`src/rtl/stack_pkg.sv`:
```
// rtl/stack_pkg.sv - shared defaults, pointer width helper and op encoding for operand_stack
//
// Contents:
//   STACK_WIDTH / STACK_DEPTH  default data width and entry count
//   ptr_width()                width of the entry counter (holds 0..DEPTH)
//   stack_op_e / decode_op()   NOP, PUSH, POP, REPLACE decoded from push/pop

package stack_pkg;

  localparam int STACK_WIDTH = 8;
  localparam int STACK_DEPTH = 16;

  // One extra bit so the counter can represent DEPTH itself without wrapping.
  function automatic int ptr_width(input int depth);
    return $clog2(depth) + 1;
  endfunction

  typedef enum logic [1:0] {
    OP_NOP     = 2'b00,
    OP_PUSH    = 2'b01,
    OP_POP     = 2'b10,
    OP_REPLACE = 2'b11
  } stack_op_e;

  function automatic stack_op_e decode_op(input logic push, input logic pop);
    stack_op_e op;
    case ({pop, push})
      2'b01:   op = OP_PUSH;
      2'b10:   op = OP_POP;
      2'b11:   op = OP_REPLACE;
      default: op = OP_NOP;
    endcase
    return op;
  endfunction

endpackage

```
`src/rtl/strobe_edge_detect.sv`:
```
// rtl/strobe_edge_detect.sv - rising-edge detector turning stack_clk into a one-cycle strobe
//
// Ports:
//   clk        system clock
//   reset      asynchronous active-low reset (clears stk_q)
//   stack_clk  operation strobe level, already in the clk domain
//   strobe     high for the single cycle where stack_clk rose

module strobe_edge_detect (
  input  logic clk,
  input  logic reset,
  input  logic stack_clk,
  output logic strobe
);

  logic stk_q;

  always_ff @(posedge clk or negedge reset) begin
    if (!reset) begin
      stk_q <= 1'b0;
    end else begin
      stk_q <= stack_clk;
    end
  end

  // stk_q starts at 0, so a stack_clk already high when reset releases fires once.
  assign strobe = stack_clk & ~stk_q;

endmodule

```
`src/rtl/operand_stack.sv`:
```
// rtl/operand_stack.sv - LIFO operand stack with push/pop/replace and error flags
//
// Parameters: WIDTH data width, DEPTH entry count (power of two, 2..256)
// Ports:
//   clk, reset (async active-low), rst (sync clear, active-high)
//   stack_clk             operation strobe; one op per rising edge
//   push, pop             request bits sampled on the strobe edge
//   data_to_push          value written by PUSH / REPLACE
//   data_from_stack       current top entry, 0 when empty
//   count, full, empty    occupancy
//   overflow, underflow   error indications
// Build option: STACK_ERR_STICKY_EN makes overflow/underflow hold until rst/reset;
// otherwise they pulse for one cycle after the offending edge.

module operand_stack
  import stack_pkg::*;
#(
  parameter int WIDTH = STACK_WIDTH,
  parameter int DEPTH = STACK_DEPTH
) (
  input  logic                         clk,
  input  logic                         reset,
  input  logic                         rst,
  input  logic                         stack_clk,
  input  logic                         push,
  input  logic                         pop,
  input  logic [WIDTH-1:0]             data_to_push,
  output logic [WIDTH-1:0]             data_from_stack,
  output logic [ptr_width(DEPTH)-1:0]  count,
  output logic                         full,
  output logic                         empty,
  output logic                         overflow,
  output logic                         underflow
);

  localparam int CW = ptr_width(DEPTH);
  localparam int AW = $clog2(DEPTH);

  logic             strobe;
  stack_op_e        op;
  logic [CW-1:0]    count_nxt;
  logic             ovf_ev;
  logic             unf_ev;
  logic             wr_en;
  logic [AW-1:0]    wr_idx;
  logic [AW-1:0]    top_idx;
  logic [WIDTH-1:0] mem [DEPTH];

  strobe_edge_detect u_edge (
    .clk       (clk),
    .reset     (reset),
    .stack_clk (stack_clk),
    .strobe    (strobe)
  );

  assign op      = decode_op(push, pop);
  assign full    = (count == CW'(DEPTH));
  assign empty   = (count == '0);
  assign top_idx = AW'(count - 1'b1);

  always_comb begin
    count_nxt = count;
    ovf_ev    = 1'b0;
    unf_ev    = 1'b0;
    wr_en     = 1'b0;
    wr_idx    = AW'(count);
    if (strobe) begin
      case (op)
        OP_PUSH: begin
          if (full) begin
            ovf_ev = 1'b1;
          end else begin
            wr_en     = 1'b1;
            count_nxt = count + 1'b1;
          end
        end
        OP_POP: begin
          if (empty) begin
            unf_ev = 1'b1;
          end else begin
            count_nxt = count - 1'b1;
          end
        end
        OP_REPLACE: begin
          // Replace on an empty stack degenerates to a plain push into slot 0.
          wr_en = 1'b1;
          if (empty) begin
            count_nxt = count + 1'b1;
          end else begin
            wr_idx = top_idx;
          end
        end
        default: ;
      endcase
    end
  end

  always_ff @(posedge clk or negedge reset) begin
    if (!reset) begin
      count     <= '0;
      overflow  <= 1'b0;
      underflow <= 1'b0;
    end else if (rst) begin
      count     <= '0;
      overflow  <= 1'b0;
      underflow <= 1'b0;
    end else begin
      count <= count_nxt;
`ifdef STACK_ERR_STICKY_EN
      overflow  <= overflow | ovf_ev;
      underflow <= underflow | unf_ev;
`else
      overflow  <= ovf_ev;
      underflow <= unf_ev;
`endif
    end
  end

  // Storage is never reset; count alone decides which entries are meaningful.
  always_ff @(posedge clk) begin
    if (wr_en && !rst && reset) begin
      mem[wr_idx] <= data_to_push;
    end
  end

  assign data_from_stack = empty ? '0 : mem[top_idx];

endmodule
```
`config.mk`:
```
export PLATFORM = asap7
export DESIGN_NAME = operand_stack
export DESIGN_NICKNAME = d
export VERILOG_FILES = /design/src/rtl/stack_pkg.sv /design/src/rtl/strobe_edge_detect.sv /design/src/rtl/operand_stack.sv
export SDC_FILE = /design/constraint.sdc
export NUM_CORES = 1
export LEC_CHECK = 0
export BUFFER_PORTS_ARGS = -buffer_cell BUFx2_ASAP7_75t_R
export CELL_PAD_IN_SITES_DETAIL_PLACEMENT = 1
export CELL_PAD_IN_SITES_GLOBAL_PLACEMENT = 1
export CORE_ASPECT_RATIO = 0.75
export CORE_MARGIN = 1
export CORE_UTILIZATION = 50
export CORNER = BC
export CTS_CLUSTER_SIZE = 25
export DETAILED_ROUTE_END_ITERATION = 8
export GPL_TIMING_DRIVEN = 0
export MAX_ROUTING_LAYER = M5
export PLACE_DENSITY = 0.92
export SLEW_MARGIN = 10
export SYNTH_ARGS = -nofsm -noshare
export SYNTH_HDL_FRONTEND = slang
export SYNTH_HIERARCHICAL = 1
export SYNTH_MINIMUM_KEEP_SIZE = 0
export SYNTH_SLANG_ARGS = --single-unit
```
`constraint.sdc`:
```
# times in ps, capacitances in fF
create_clock -name clk -period 462 [get_ports clk]
set_input_delay 92.4 -clock clk [delete_from_list [all_inputs] [get_ports clk]]
set_output_delay 92.4 -clock clk [all_outputs]
set_load 2 [all_outputs]
```
==> results of run 1 <==
## kinds of logic (layout without fill, tap and decap cells)
group           after synthesis  after routing  share of synthesized area, %
compound gates              245            245                         25.62
xor+xnor                      5              5                        0.7721
buf+inv                     186            248                         11.97
flops                       136            136                         38.16
other cells                   2              8                       0.08272
simple gates                260            260                         23.40
## routing by layer
layer,global-route usage [%],vias to the layer above
M7,-,-
M6,-,0
M5,2.340,0
M4,5.021,53
M3,26.69,799
M2,34.66,4617
M1,-,3006
## report_power, final
part	internal (mW)	switching (mW)	total, mW
Clock	0.338	0.209	0.547
Sequential	0.457	0.00740	0.465
Combinational	0.0705	0.0865	0.157
Total	0.866	0.303	1.17
## cells in the mapped netlist (all sizes together), types with 10 or more instances
cell type / number / area [µm²]
AND4: 41 / 4.184
DFFHQN: 128 / 37.32
AND2: 37 / 3.295
AND3: 108 / 9.462
OA211: 16 / 1.866
NAND2: 21 / 2.129
AO21: 134 / 12.41
INV: 116 / 5.278
OA21: 10 / 1.021
BUF: 70 / 7.377
AOI21: 33 / 3.849
OR3: 24 / 2.114
OA22: 17 / 2.479
## through the flow
stage / setup WS [ps] / instances
finish: 36.93 / 994
global route: 29.97 / 994
CTS: 42.82 / 994
detailed placement: 111.3 / 962
global placement: 116.6 / 962
floorplan: 168.8 / 840
## sequential cells by signal, indices dropped and copies added (netlist names)
register	flops
mem	128
count	5
overflow	1
u_edge/stk_q	1
underflow	1
## final timing paths
path,end,slack [ps],depth (start not counted)
setup / recovery,data_from_stack[4],37,9
hold / removal,overflow,26,1
setup reg to reg,mem[10][7],214,9
hold reg to reg,mem[12][0],35,1
max in group asynchronous,underflow,420,1
min in group clk,u_edge/stk_q,28,1
## cell type report
cell class / count / share of cell area, %
buffer: 70 / 6.306
clock buffer: 23 / 4.499
clock inverter: 9 / 0.7228
inverter: 116 / 4.511
multi-input combinational: 510 / 45.00
sequential: 136 / 34.50
tap: 92 / 2.293
tie: 8 / 0.2991
timing repair buffer: 30 / 1.869
==> flow_summary.toml, run 1 <==
[status]
status = "completed"

[final_layout]
multi_input_area_um2 = 52.65
diodes = 0
drive_above_1_share_pct = 32.26
n_fill_cell = 1449
seq_area_um2 = 40.36
nets = 903
final_util_pct = 56.27
design_area_um2 = 117.0
syn_to_final_growth_pct = 10.63
layout_common_cells = "DFFHQNx1 (128), INVx1 (113), AND3x1 (107)"
final_common_cell = "DFFHQNx1"

[drt]
routed-via-count = 8475
first_pass_iters = 4
drc = 0
m4_length_um = 531
vias_per_cell = 8.526
ant_nets = 0
routed.top_layer = "M5"
wl_mm = 3.151
drt-wirelength-per-cell_um = 3.170
drtIter0Drc = 269
wl_m3_mm = 1.443
wl_m2_mm = 1.129

[floorplan]
pin_count = 31
core_um2 = 207.9
die_y_um = 14.59
rows = 46
die_area_um2 = 274.3
fp.dieW_um = 18.79
start_util_pct = 50.86

[power_and_ir_drop]
finalPower_mw = 1.169
peakVddDrop_mv = 3.593
leakage_nw = 84.02
power_density_nw_per_um2 = 9992

[grt]
overflow = 0
grt_pass1_wl_mm = 4.570
grt_pass1_vias = 7827
grt_start_max_net_pins = 17
track_usage_pct = 18.32

[placement]
place_hpwl_mm = 2.221
place_congestion = 0.7093
numPortBuffers = 30
dpl_cell_area_um2 = 110.9

[synthesis]
synthCells = 834
seq_area_frac_synth_pct = 38.16
syn_area_per_cell_um2 = 0.1268
synth.distinct_cells = 48
synth.cell_area_um2 = 105.7
synth-seq-cells = 136
synth_ff_type = "DFFHQNx1"
yosysWarnings = 33
async_flop_share_pct = 5.882

[clocking]
clock-sinks = 136
cts_tree = "built"
clk_path_buf_depth = 2
htreeDepth = 4
cts_hold_buf = 0
cts_root_buf = "BUFx4"
cts_made_buffers = 17
cts.repair.resized = 0
clk_pin_slew_ps = 14
cts_setup_buffers = 0
worstSkewPairLatency_ps = 64

[sta]
setup_violations = 0
max_freq_mhz = 2353
clock_skew_ps = 4.559
hold_viol = 0
finalCriticalPeriod_ps = 425.1
rsz0062_at_grt = "false"
finalCritPeriodShare_pct = 92.01
tightestPinTransition_ps = 83.21
relSlewSlack_pct = 74.00
holdWs_ps = 25.91
drv_slew = 0
fin_setup_tns_ps = 0

[setup_path]
path_buf_inv = 5
crit_top_cell = "BUFx2"
crit_chain = "BUFx6f, INVx1, BUFx2, NAND2x1, BUFx2, OA222x2, AOI211x1, OA21x2, BUFx2"
crit_fanout = 10
startpoint = "count[1]"
cp.required_ps = 370
crit_path_max_incr_delay_ps = 43
crit_path_top_delay_cell = "DFFASRHQNx1"
reg2reg_from = "u_edge/stk_q"
startpoint_type = "flop"
cp-end-kind = "output pin"
crit_arrival_ps = 333
path_class = "flop to output pin"
critical-path-top-delay-family = "buffers and inverters"

[run]
drv_cap = 0

[min_path]
hp-class = "input pin to asynchronous set/reset pin"
(Power assumes the default switching activity.)
==> run 2: changes to the inputs <==
--- a/config.mk
+++ b/config.mk
@@ -14,10 +14,8 @@
 export CORNER = BC
 export CTS_CLUSTER_SIZE = 25
 export DETAILED_ROUTE_END_ITERATION = 8
-export GPL_TIMING_DRIVEN = 0
 export MAX_ROUTING_LAYER = M5
 export PLACE_DENSITY = 0.92
-export SLEW_MARGIN = 10
 export SYNTH_ARGS = -nofsm -noshare
 export SYNTH_HDL_FRONTEND = slang
 export SYNTH_HIERARCHICAL = 1
==> run 2 against run 1 <==
Net effect:
- sequential cell count unchanged
- combinational power decreased by 15%
- non-clock buffer count decreased by 60
- setup slack got worse by 21 ps
- sequential share of layout area increased by 2.2 points
- global-route usage decreased by 2.3 points
- total power decreased by 6.7%
- cell count decreased by 6.1%
- register-to-register slack got worse by 110 ps
- clock power decreased by 11%
- design area decreased by 6.1%
- worst hold slack improved by 2.4 ps
- largest cell class unchanged
- highest routed layer unchanged
==> flow_summary.toml, run 2 (synthesis gave the netlist of run 1 again) <==
[clocking]
cts.repair.resized = 0
htreeDepth = 4
cts_made_buffers = 17
cts_root_buf = "BUFx4"
clk_pin_slew_ps = 13
cts_tree = "built"
worstSkewPairLatency_ps = 64
clock-sinks = 136
cts_hold_buf = 0
clk_path_buf_depth = 2
cts_setup_buffers = 0

[setup_path]
crit_path_top_delay_cell = "DFFASRHQNx1"
cp-end-kind = "output pin"
r2r_slack_ps = 103
path_class = "flop to output pin"
timing.reg2reg.worst_path_depth = 6
crit_fanout = 17
r2r-end = "mem[9][7]"
reg2reg_from = "count[1]"
startpoint = "count[1]"
cp.required_ps = 370
crit_path_max_incr_delay_ps = 74
crit_chain = "INVx1, NAND2x1, OA222x2, AOI211x1, OA21x2, BUFx2"
crit_arrival_ps = 354
startpoint_type = "flop"

[drt]
first_pass_iters = 4
drtIter0Drc = 230
drt-wirelength-per-cell_um = 2.891
ant_nets = 0
routed-via-count = 7938
vias_per_cell = 8.508
drc = 0
wl_mm = 2.697

[power_and_ir_drop]
power_frac_seq_pct = 42.9
comb_power_share_pct = 12.3
finalPower_mw = 1.091
leakage_nw = 74.87
power_density_nw_per_um2 = 9935
switching_share_pct = 24.84
p_sw_mw = 0.2711
p_int_mw = 0.8200
peakVddDrop_mv = 2.844
p_clk_share_pct = 44.9

[grt]
grt_pass1_wl_mm = 4.135
overflow = 0
grt_start_max_net_pins = 42
track_usage_pct = 16.01
grt_pass1_vias = 7306

[floorplan]
start_util_pct = 50.86
pin_count = 31
fp.dieW_um = 18.79
die_y_um = 14.59
rows = 46
core_um2 = 207.9
die_area_um2 = 274.3

[placement]
numPortBuffers = 30
place_congestion = 0.6851
dpl_cell_area_um2 = 104.4
place_hpwl_mm = 1.795

[sta]
clock_skew_ps = 5.472
finalCriticalPeriod_ps = 446.0
tightestPinTransition_ps = 148.5
holdWs_ps = 28.33
drv_slew = 0
rsz0062_at_grt = "false"
fin_setup_tns_ps = 0
setup_violations = 0
relSlewSlack_pct = 53.59
finalCritPeriodShare_pct = 96.54
hold_viol = 0
max_freq_mhz = 2242

[final_layout]
regMostFlops = "mem"
diodes = 0
syn_to_final_growth_pct = 3.860
layout_common_cells = "DFFHQNx1 (128), INVx1 (113), AND3x1 (107)"
largestRegisters = "mem: 128 flops, count: 5 flops"
drive_above_1_share_pct = 27.35
seq_area_um2 = 40.36
final_common_cell = "DFFHQNx1"
nets = 843
final_util_pct = 52.83
multi_input_area_um2 = 52.65
n_fill_cell = 1397
design_area_um2 = 109.8
largest_register_ffs = 128

[min_path]
hp-class = "input pin to asynchronous set/reset pin"

[run]
drv_cap = 0

[status]
status = "completed"
[run 2: changes by cell type in the layout (fill, tap and decap cells not counted), sizes merged]
cell,delta
BUF,-56
INV,-5
[run 2: layer usage]
metal / GRT usage, % / wire (µm) / vias up / share of wire (%)
M3: 23.84 / 1303 / 621 / 48
M2: 30.19 / 1028 / 4380 / 38
M1: - / - / 2886 / -
M5: 2.401 / 55 / 0 / 2.0
M6: - / 0 / 0 / 0
M7: - / 0 / - / 0
M4: 3.502 / 309 / 51 / 11
[run 2: power groups by stage]
stage / Sequential (mW) / Clock [mW] / Combinational (mW)
finish: 0.468 / 0.489 / 0.134
global route: 0.468 / 0.505 / 0.138
CTS: 0.468 / 0.490 / 0.132
detailed placement: 0.481 / 0 / 0.132
global placement: 0.481 / 0 / 0.130
floorplan: 0.478 / 0 / 0.123
[run 2: through the flow]
step	std cells	setup WS, ps
detailed placement	902	86.92
finish	933	15.97
CTS	933	18.43
floorplan	840	168.8
global route	933	3.662
global placement	902	94.74
[run 2: how the worst max path moves through the flow]
stage,endpoint,cells after the start
5_1_grt,data_from_stack[7],6
4_1_cts,data_from_stack[7],6
3_5_place_dp,data_from_stack[7],6
3_3_place_gp,data_from_stack[7],6
2_1_floorplan,data_from_stack[4],8
6_report,data_from_stack[7],6
[run 2: worst max-delay path: cells and delay by family (launching register included)]
kind / cells / cell delay [ps]
compound gates: 3 / 77
buf+inv: 2 / 66
flops: 1 / 74
simple gates: 1 / 68
[run 2: layout make-up]
type	count	share of cell area (%)
clock buffer	27	4.620
clock inverter	4	0.2920
inverter	116	4.806
multi-input combinational	510	47.94
sequential	136	36.74
tap	92	2.443
tie	8	0.3186
timing repair buffer	40	2.841
==> run 3: changes to the inputs <==
--- a/config.mk
+++ b/config.mk
@@ -15,9 +15,7 @@
 export CTS_CLUSTER_SIZE = 25
 export DETAILED_ROUTE_END_ITERATION = 8
 export MAX_ROUTING_LAYER = M5
-export PLACE_DENSITY = 0.92
+export PLACE_DENSITY = 0.89
 export SYNTH_ARGS = -nofsm -noshare
 export SYNTH_HDL_FRONTEND = slang
-export SYNTH_HIERARCHICAL = 1
-export SYNTH_MINIMUM_KEEP_SIZE = 0
 export SYNTH_SLANG_ARGS = --single-unit
==> run 3 against run 2 <==
Net effect:
- maximum frequency rose by 3.9%
- combinational power rose by 4%
- area after synthesis fell by 0.23%
- routed wire length fell by 1.3%
- setup slack improved by 17 ps
- sequential share of layout area fell by 0.20 points
- cell count rose by 4.0%
- die area fell by 0.20%
- design area rose by 0.54%
- clock-buffer cell count fell by 4
- non-clock buffer count rose by 4
- critical endpoint is now data_from_stack[2]
- largest power group unchanged
- highest routed layer unchanged
==> flow_summary.toml, run 3 <==
[setup_path]
startpoint_type = "flop"
reg2reg_from = "count[1]"
crit_path_top_delay_cell = "DFFASRHQNx1"
r2r_slack_ps = 131
crit_chain = "INVx1, BUFx3, OA33x2, OA211x2, AOI211x1, AND4x1, BUFx2"
path_class = "flop to output pin"
cp-end-kind = "output pin"
crit_path_max_incr_delay_ps = 79
r2r-end = "mem[13][5]"
crit_arrival_ps = 337
timing.reg2reg.worst_path_depth = 6
cp.required_ps = 370
crit_fanout = 16

[min_path]
hp-class = "input pin to asynchronous set/reset pin"

[final_layout]
syn_to_final_growth_pct = 4.671
drive_above_1_share_pct = 25.63
design_area_um2 = 110.4
diodes = 0
largest_register_ffs = 128
final_util_pct = 53.11
layout_common_cells = "INVx1 (140), AO21x1 (136), DFFHQNx1 (128)"
largestRegisters = "mem: 128 flops, count: 5 flops"
regMostFlops = "mem"
fin_cells = 970
final_common_cell = "INVx1"
nets = 880

[clocking]
clk_pin_slew_ps = 12
cts.repair.resized = 0
worstSkewPairLatency_ps = 63
cts_setup_buffers = 0
cts_root_buf = "BUFx4"
cts_tree = "built"
htreeDepth = 4
clock-sinks = 136
cts_made_buffers = 17
clk_path_buf_depth = 2
cts_hold_buf = 0

[sta]
max_freq_mhz = 2329
setup_ws_ps = 32.71
rsz0062_at_grt = "false"
setup_violations = 0
finalCritPeriodShare_pct = 92.92
fin_setup_tns_ps = 0
drv_slew = 0
relSlewSlack_pct = 57.98
clock_skew_ps = 3.170
hold_viol = 0
finalCriticalPeriod_ps = 429.3
holdWs_ps = 27.43
tightestPinTransition_ps = 134.5

[drt]
first_pass_iters = 4
routed-via-count = 7965
drc = 0
wl_m2_mm = 1.081
m4_length_um = 331
drt-wirelength-per-cell_um = 2.745
drtIter0Drc = 243
ant_nets = 0
wl_m3_mm = 1.207
vias_per_cell = 8.211
wl_mm = 2.663

[grt]
overflow = 0
track_usage_pct = 15.47
grt_pass1_vias = 7099
grt_start_max_net_pins = 37
grt_pass1_wl_mm = 4.000

[placement]
dpl_cell_area_um2 = 105.2
place_congestion = 0.6976
dp_slack_ps = 102.8
numPortBuffers = 30
place_hpwl_mm = 1.770
placedCellCount = 939

[floorplan]
rows = 46
fp.dieW_um = 18.77
pin_count = 31
core_um2 = 207.9
die_y_um = 14.58
die_area_um2 = 273.7
start_util_pct = 50.74

[synthesis]
synth_ff_type = "DFFHQNx1"
syn_area_per_cell_um2 = 0.1220
yosysMostFrequentCell = "INVx1"
synthCells = 865
yosys.area.top_type = "DFFHQNx1"
synth.distinct_cells = 40
synth.cell_area_um2 = 105.5
synth-seq-cells = 136
yosys-top-cells-count = "INVx1 (140), AO21x1 (136), DFFHQNx1 (128), AND3x1 (108), OA21x2 (43)"
async_flop_share_pct = 5.882
synth.area.top_cells = "DFFHQNx1 (35%), AO21x1 (11%), AND3x1 (9.0%)"
yosysWarnings = 1
seq_area_frac_synth_pct = 38.25
yosys.area.top_type_share_pct = 35.38

[power_and_ir_drop]
peakVddDrop_mv = 2.528
leakage_nw = 75.61
finalPower_mw = 1.094
power_density_nw_per_um2 = 9910

[run]
drv_cap = 0

[status]
status = "completed"
==> run 3: cell count changes after synthesis, sizes merged, moves of 7 or more <==
cell	delta
OA21	+33
OA211	+14
AOI21	-26
NAND2	+21
AND4	-27
AO21	+17
INV	+26
AND2	-14
OR4	+7
OR3	-9
==> run 3: worst max-delay path by stage <==
| stage | startpoint | end | cells past startpoint |
|---|---|---|---|
| finish | count[1] | data_from_stack[2] | 7 |
| global route | count[1] | data_from_stack[2] | 7 |
| CTS | count[1] | data_from_stack[7] | 7 |
| detailed placement | count[1] | data_from_stack[7] | 7 |
| global placement | count[1] | data_from_stack[7] | 7 |
| floorplan | count[1] | data_from_stack[6] | 8 |
==> run 3: final cells by class <==
type / instances / area (µm²)
timing repair buffer: 44 / 3.587
clock buffer: 23 / 4.578
clock inverter: 8 / 0.6998
inverter: 142 / 6.299
sequential: 136 / 40.36
tie: 8 / 0.3499
fill: 1448 / 97.48
multi-input combinational: 517 / 51.88
tap: 92 / 2.683
==> run 3: cell families (layout without fill, tap and decap cells) <==
kind of cell / Yosys count / count (layout) / synth area share [%]
and+or+nand+nor: 230 / 230 / 20.01
DFF: 136 / 136 / 38.25
buffers and inverters: 211 / 217 / 12.53
AOI/OAI and AO/OA: 282 / 282 / 28.39
other: 1 / 8 / 0.04146
xor gates and xnor gates: 5 / 5 / 0.7739
==> run 3: critical path, delay by kind of cell (launching register included) <==
kind            cells  cell delay (ps)
buf+inv             3               95
simple gates        1               25
flops               1               79
compound gates      3               70
==> run 3: metal layers <==
layer  vias to the layer above  global-route usage [%]  share of wire, %
M6                           0                       -                 0
M7                           -                       -                 0
M2                        4404                   31.00                41
M4                          50                   3.024                12
M1                        2952                       -                 -
M3                         559                   21.81                45
M5                           0                   2.310               1.6
==> run 3: where the power goes <==
group | switching, mW | total [mW] | internal (mW)
Clock | 0.196 | 0.482 | 0.286
Combinational | 0.0760 | 0.140 | 0.0636
Sequential | 0.0103 | 0.472 | 0.462
Total | 0.282 | 1.09 | 0.812
